==> config.mk <==
export PLATFORM = ihp-sg13g2
export DESIGN_NAME = neuron_mac
export DESIGN_NICKNAME = d
export VERILOG_FILES = /design/src/rtl/neuron_mac.sv
export SDC_FILE = /design/constraint.sdc
export NUM_CORES = 1
export LEC_CHECK = 0
export BUFFER_PORTS_ARGS = -buffer_cell sg13g2_buf_2
export CAP_MARGIN = 20
export CORE_UTILIZATION = 45
export CTS_CLUSTER_SIZE = 7
export DETAILED_ROUTE_END_ITERATION = 7
export PLACE_DENSITY = 0.74
export SLEW_MARGIN = 30
export SYNTH_ARGS = -nofsm -noshare
export SYNTH_HDL_FRONTEND = slang
export SYNTH_SLANG_ARGS = --single-unit
==> constraint.sdc <==
create_clock -name clk -period 8.4 [get_ports clk]
set_input_delay 1.68 -clock clk [delete_from_list [all_inputs] [get_ports clk]]
set_output_delay 1.68 -clock clk [all_outputs]
set_load 0.05 [all_outputs]
==> src/rtl/neuron_mac.sv <==
// neuron_mac: sequential signed fixed-point MAC neuron, y = sat(bias + sum x*w); NEURON_RELU_EN adds ReLU on y
module neuron_mac #(
  parameter int WIDTH  = 6,
  parameter int FRAC   = 3,
  parameter int INPUTS = 4
) (
  input  logic                      clk,
  input  logic                      reset_l,
  input  logic                      in_valid,
  output logic                      in_ready,
  input  logic [INPUTS*WIDTH-1:0]   x_vec,
  input  logic [INPUTS*WIDTH-1:0]   w_vec,
  input  logic [WIDTH-1:0]          bias,
  output logic                      out_valid,
  input  logic                      out_ready,
  output logic [WIDTH-1:0]          y,
  output logic                      sat
);
  localparam int IDXW = $clog2(INPUTS);
  localparam int PW   = 2*WIDTH-FRAC;
  localparam int ACCW = PW+$clog2(INPUTS+1)+1;
  localparam logic signed [ACCW-1:0] MAX_V = ACCW'((1 << (WIDTH-1)) - 1);
  localparam logic signed [ACCW-1:0] MIN_V = -MAX_V - 1;
  typedef enum logic [1:0] {IDLE, ACCUM, OUT} state_t;
  state_t                    state_q, state_d;
  logic [IDXW-1:0]           idx_q, idx_d;
  logic signed [ACCW-1:0]    acc_q, acc_d;
  logic [INPUTS*WIDTH-1:0]   x_q, x_d, w_q, w_d;
  logic [WIDTH-1:0]          y_q, y_d;
  logic                      sat_q, sat_d;
  logic signed [WIDTH-1:0]   xe, we;
  logic signed [2*WIDTH-1:0] full;
  logic signed [PW-1:0]      prod;
  logic signed [ACCW-1:0]    sum, clamp_v;
  logic                      clamp_hit;
  always_comb begin
    xe        = x_q[idx_q*WIDTH +: WIDTH];
    we        = w_q[idx_q*WIDTH +: WIDTH];
    full      = xe * we;
    prod      = full[2*WIDTH-1:FRAC];
    sum       = acc_q + {{(ACCW-PW){prod[PW-1]}}, prod};
    clamp_hit = (sum > MAX_V) || (sum < MIN_V);
    clamp_v   = sum > MAX_V ? MAX_V : sum < MIN_V ? MIN_V : sum;
    state_d   = state_q;
    idx_d     = idx_q;
    acc_d     = acc_q;
    x_d       = x_q;
    w_d       = w_q;
    y_d       = y_q;
    sat_d     = sat_q;
    if (state_q == IDLE && in_valid) begin
      x_d     = x_vec;
      w_d     = w_vec;
      acc_d   = {{(ACCW-WIDTH){bias[WIDTH-1]}}, bias};
      idx_d   = '0;
      state_d = ACCUM;
    end else if (state_q == ACCUM) begin
      acc_d = sum;
      idx_d = idx_q + 1'b1;
      if (idx_q == IDXW'(INPUTS-1)) begin
`ifdef NEURON_RELU_EN
        y_d   = clamp_v[ACCW-1] ? '0 : clamp_v[WIDTH-1:0];
`else
        y_d   = clamp_v[WIDTH-1:0];
`endif
        sat_d   = clamp_hit;
        state_d = OUT;
      end
    end else if (state_q == OUT && out_ready) begin
      state_d = IDLE;
    end
  end
  always_ff @(posedge clk) begin
    if (!reset_l) begin
      state_q <= IDLE;
      idx_q   <= '0;
      acc_q   <= '0;
      x_q     <= '0;
      w_q     <= '0;
      y_q     <= '0;
      sat_q   <= 1'b0;
    end else begin
      state_q <= state_d;
      idx_q   <= idx_d;
      acc_q   <= acc_d;
      x_q     <= x_d;
      w_q     <= w_d;
      y_q     <= y_d;
      sat_q   <= sat_d;
    end
  end
  assign in_ready  = state_q == IDLE;
  assign out_valid = state_q == OUT;
  assign y         = y_q;
  assign sat       = sat_q;
endmodule

* Yosys cells after proc, flatten, opt, wreduce, memory -nomap -nowiden
Cells that the tools add are included.
Widths: inputs -> output; s select.
** Word-level totals
- Logic and storage cells :: 42
- Register bits after elaboration :: 72
- Input bits :: 58
** Operators by class
- Equal/unequal tests :: 5
- Bitwise logic cells :: 2
- Reductions and logical operators :: 11
- Mux-type cells :: 8
- Add/sub/neg operators :: 2
- Order comparisons :: 2
- Shift operators :: 2
- Multipliers :: 2
** Operators by type and width (count)
- $shiftx 24x6->6 :: 2
- $mux 13 :: 2
- $add 13x13->13 :: 1
- $gt 13x6->1 const B :: 1
- $lt 13x6->1 const B :: 1
- $mul 6x6->12 :: 1
- $mux 6 :: 2
- $mux 2 :: 3
- $eq 2x2->1 const B :: 2
- $mul 2x2->4 const B :: 1
- $reduce_and 2->1 :: 2
- $reduce_bool 2->1 :: 2
- $ne 3x2->1 const B :: 1
- $reduce_and 3->1 :: 1
- $reduce_bool 3->1 :: 1
- $add 2x1->2 const B :: 1
- $eq 2x1->1 const B :: 1
- $logic_and 1x1->1 :: 2
- $logic_not 2->1 :: 1
- $ne 2x1->1 const B :: 1
- $not 1->1 :: 2
- $reduce_or 2->1 :: 1
- $logic_or 1x1->1 :: 1
- $mux 1 :: 1

* Longest topological paths before layout
- Depth in word-level cells :: 7
- Gate-level depth with buffers :: 29
- Mapped depth without buffers :: 19

* Worst setup path after synthesis
Ideal clock, no wire load.
- Kind :: register to register
- Start :: register idx_q[1]
- End :: register y_q[0] (netlist: y[0])
- Setup time :: 0.119 ns
- Data arrival time :: 3.594 ns
- Clock period less this slack :: 3.713 ns
- Slack :: 4.687 ns
- Cell stages (with the launch flop) :: 25
- Path through :: dfrbpq_1 -> buf_16 -> buf_16 -> mux4_1 -> buf_8 -> xnor2_1 -> nand2b_2 -> xor2_1 -> xnor2_1 -> xnor2_1 -> xor2_1 -> xor2_1 -> xnor2_1 -> mux2_1 -> or4_1 -> buf_2 -> a221oi_1 -> or4_1 -> buf_4 -> mux2_1 -> nor4_2 -> nand3_1 -> nor3_2 -> a221oi_1 -> a21o_1
** On the way
- Word-level cells in the longest chain between the ends :: 7
- Elaborated cells between the ends (all ways) :: 11
- Those cells by class :: add/sub: 1; mul: 2; order compare: 2; eq/ne: 1; shift: 2; mux: 2; reduce/logical: 1
** RTL lines
- start: declaration :: RTL line 26 : logic [IDXW-1:0] idx_q, idx_d;
- start signal: assignment :: RTL line 84 : idx_q <= idx_d;
- $mul 2x2->4 :: RTL line 37, 38
- $shiftx 24x6->6, on equally long branches :: RTL line 37, 38
- $mul 6x6->12 :: RTL line 39 : full = xe * we;
- $add 13x13->13 :: RTL line 41 : sum = acc_q + {{(ACCW-PW){prod[PW-1]}}, prod};
- $lt 13x6->1 :: RTL line 43 : clamp_v = sum > MAX_V ? MAX_V : sum < MIN_V ? MIN_V : sum;
- $mux 6 (2 in a row) :: RTL line 43
- end signal: assignment :: RTL line 88 : y_q <= y_d;
- end: declaration :: RTL line 29 : logic [WIDTH-1:0] y_q, y_d;
Parallel ways exist; a longest one is shown, timed or not.
A chain may end at the register's enable or synchronous reset.

* Worst setup path after layout
- Start :: register idx_q[0]
- End :: register y_q[1] (netlist: y[1])
Same word-level chain as after synthesis.

==> reports/summary.txt <==
Status - finished with violations
Violated checks - max-fanout violations
Logic gate share of total power - 18.7%
Setup crit end kind - flip-flop
Sink Count - 72
Root Buffer - buf_8
Clock-pin slew on the worst setup and hold paths - 30 ps
Worst setup SP type - flip-flop
Cell row count - 43
Main synth FF type - dfrbpq_1
Initial Util - 46.1%
Hold Path Sink - w_q[11]
CP max stage cell - o21ai_1
Reg2reg end - y[1]
Reg power frac - 45.0%
Area of the die - 40400 µm²
Die height - 201 µm
Synth area leaders - dfrbpq_1, nand2_1, a21oi_1
Port buffer count - 66
Minimum clock period - 4830 ps
Unrepaired setup endpoints after global routing - false
Ys Warns - 1
Largest net degree at the start of global routing - 17
Num CTS Buffers - 17
Clock Power Share - 36.3%
Core ar. - 26900 µm²
Clock H-tree levels - 4
Yosys top cell by area - dfrbpq_1
FF-to-FF path depth - 22
Slew HR - 86.2%
Most frequent cells in the layout - nand2_1, a21oi_1, o21ai_1
Drt drc - 0
Max Freq - 0.207 GHz
Die W - 201 µm
Setup TNS - 0 ps
Worst R2R Start - idx_q[0]
Int Pwr - 0.860 mW
Final net count - 1136
Hold buffers post-CTS - 0
Cell Pwr Density - 80.4 nW/µm²
Syn avg cell area - 13.0 µm²
Antenna violations before repair - 0
Max Cap Viol - 0
First-pass GRT wire length - 39100 µm
Avg WL per Cell - 21.9 µm
Post-synthesis cell count - 952
Tap cell count - 0
Area Overhead vs Synth - 12.0%
CTS max path bufs - 2
Top-level port count - 67
Leakage power figure - 871 nW
Sequential share of the synthesized area - 28.4%
Max VDD drop - 1490 µV
Avg Vias per Cell - 6.16
Flop2flop setup slack - 3570 ps
Total GRT Usage - 8.00%
Cell breakdown of the critical path - buf_1 -> buf_1 -> mux4_1 -> buf_1 -> nand2_1 -> nor3_1 -> or4_1 -> nor4_1 -> nor4_1 -> nand2_1 -> xor2_1 -> xnor2_1 -> mux2_1 -> or4_1 -> a221oi_1 -> or4_1 -> a21oi_1 -> a22oi_1 -> xnor2_1 -> nand4_1 -> o21ai_1 -> a21o_1
Pins Over Slew Limit - 0
Arrival time at the worst endpoint - 5000 ps
Req. time, crit path - 8570 ps
Max Fanout on Critical Path - 8
Pre-CTS setup slack - 3610 ps
Top-area cell type share of the netlist area - 28.4%
Skew-Pair Late Insertion Delay - 290 ps
Initial DRC count - 370
# diodes - 0
Max-fanout violation count - 1
Worst Skew - 5.21 ps
Sw Pwr - 0.256 mW
Yosys reg bits - 72
Mapped cell area - 12400 µm²
Post-CTS sizing - 0
CTS tree - done
Final Cycle Share - 57.5%
Worst Max-Slew Pin Slew - 345 ps
Pre-antenna DRT Iters - 4
Post-DRT Antenna Nets - 0
Post-CTS setup buffers - 0
Final hold viol count - 0
Fill cells - 1608
Final GP Congestion - 0.539
Drt total wl - 23700 µm
Hold Crit Depth - 2
Cell variety after synth - 40
Via count - 6677
HP Start - w_q[11]
Total grt overflow - 0
Setup-failing EPs final - 0
Min-Delay Path Class - reg -> reg
Share of post-route cells with drive strength above 1 - 9.78%
Post-DP HPWL - 19100 µm
Vias in the first global route - 6634
Leading cell type in the layout, fill and taps excluded - nand2_1
Final worst slack - 3570 ps
Sw frac - 22.9%
CP max stage delay - 300 ps
Setup CP Type - reg -> reg
-- power groups by stage --
stage                     Clock [mW]  Combinational, mW  Sequential [mW]
after floorplan                    0              0.173            0.497
after global placement             0              0.203            0.506
after detailed placement           0              0.205            0.506
after CTS                      0.410              0.207            0.502
after global routing           0.426              0.232            0.504
final                          0.406              0.209            0.502
-- registers in the layout, summed over array words and instances, names as in the netlist --
register and flops:
acc_q 13, x_q 24, sat 1, y 6, state_q 2, w_q 24, idx_q 2
-- through the flow --
step | cell area [µm²] | util [%] | cells | hold WS, ps | power [mW]
after floorplan | 12900 | - | 1023 | 277 | 0.671
after global routing | 13900 | 51.6 | 1084 | 317 | 1.16
after global placement | 13100 | 48.7 | 1059 | 287 | 0.708
after CTS | 13900 | 51.6 | 1084 | 303 | 1.12
after detailed placement | 13100 | 48.7 | 1059 | 292 | 0.711
final | 13900 | 51.6 | 1084 | 296 | 1.12
-- critical path: cells and delay by family (launching register included) --
kind	cells	cell delay (ps)
AO/OA/AOI/OAI	5	970
AND/OR/NAND/NOR	9	1660
multiplexers	2	450
flip-flops	1	220
buffers and inverters	3	720
XOR/XNOR	3	670
-- synth_stat cells, types with 7 or more instances --
library cell  instances
a21o_1               27
a21oi_1             111
a221oi_1             22
a22oi_1              21
and2_1               33
and3_1                9
buf_1                61
buf_2                24
dfrbpq_1             72
inv_1                15
mux2_1                9
mux4_1               12
nand2_1             165
nand2_2               7
nand2b_1             15
nand3_1              41
nand3b_1              8
nand4_1              14
nor2_1               49
nor2b_1              11
nor3_1               24
nor4_1                9
o21ai_1              81
or2_1                 8
or3_1                 9
xnor2_1              47
xor2_1               14
-- layer usage --
| metal | vias to the layer above | global-route usage (%) | routed length (µm) |
|---|---|---|---|
| Metal4 | 0 | 0 | 615 |
| Metal1 | 3570 | - | - |
| Metal3 | 120 | 12.5 | 10400 |
| Metal5 | - | 0 | 0 |
| Metal2 | 2987 | 20.3 | 12700 |
-- how the worst max path moves through the flow --
stage | startpoint | endpoint | slack [ps] | cells past startpoint
after global routing | idx_q[0] | y[1] | 3120 | 23
after floorplan | idx_q[1] | y[0] | 4690 | 24
after detailed placement | idx_q[0] | y[0] | 3610 | 23
after CTS | idx_q[0] | y[1] | 3580 | 23
final | idx_q[0] | y[1] | 3570 | 22
after global placement | idx_q[1] | y[4] | 3800 | 22
-- final cells by class --
| cell class | count | area, µm² | area share [%] |
|---|---|---|---|
| sequential | 72 | 3530 | 25.4 |
| inverter | 15 | 81.6 | 0.587 |
| tie | 72 | 523 | 3.76 |
| multi-input combinational | 770 | 7910 | 56.9 |
| timing repair buffer | 130 | 1060 | 7.65 |
| clock buffer | 17 | 749 | 5.39 |
| clock inverter | 8 | 43.5 | 0.313 |
-- cells by family after synthesis --
| logic type | count (synthesis) | synth area share [%] |
|---|---|---|
| other | 1 | 0.0585 |
| flip-flops | 72 | 28.4 |
| XOR/XNOR | 61 | 7.14 |
| buffers and inverters | 109 | 7.75 |
| multiplexers | 21 | 5.00 |
| AO/OA/AOI/OAI | 266 | 21.7 |
| AND/OR/NAND/NOR | 422 | 29.9 |
(Power assumes the default switching activity.)
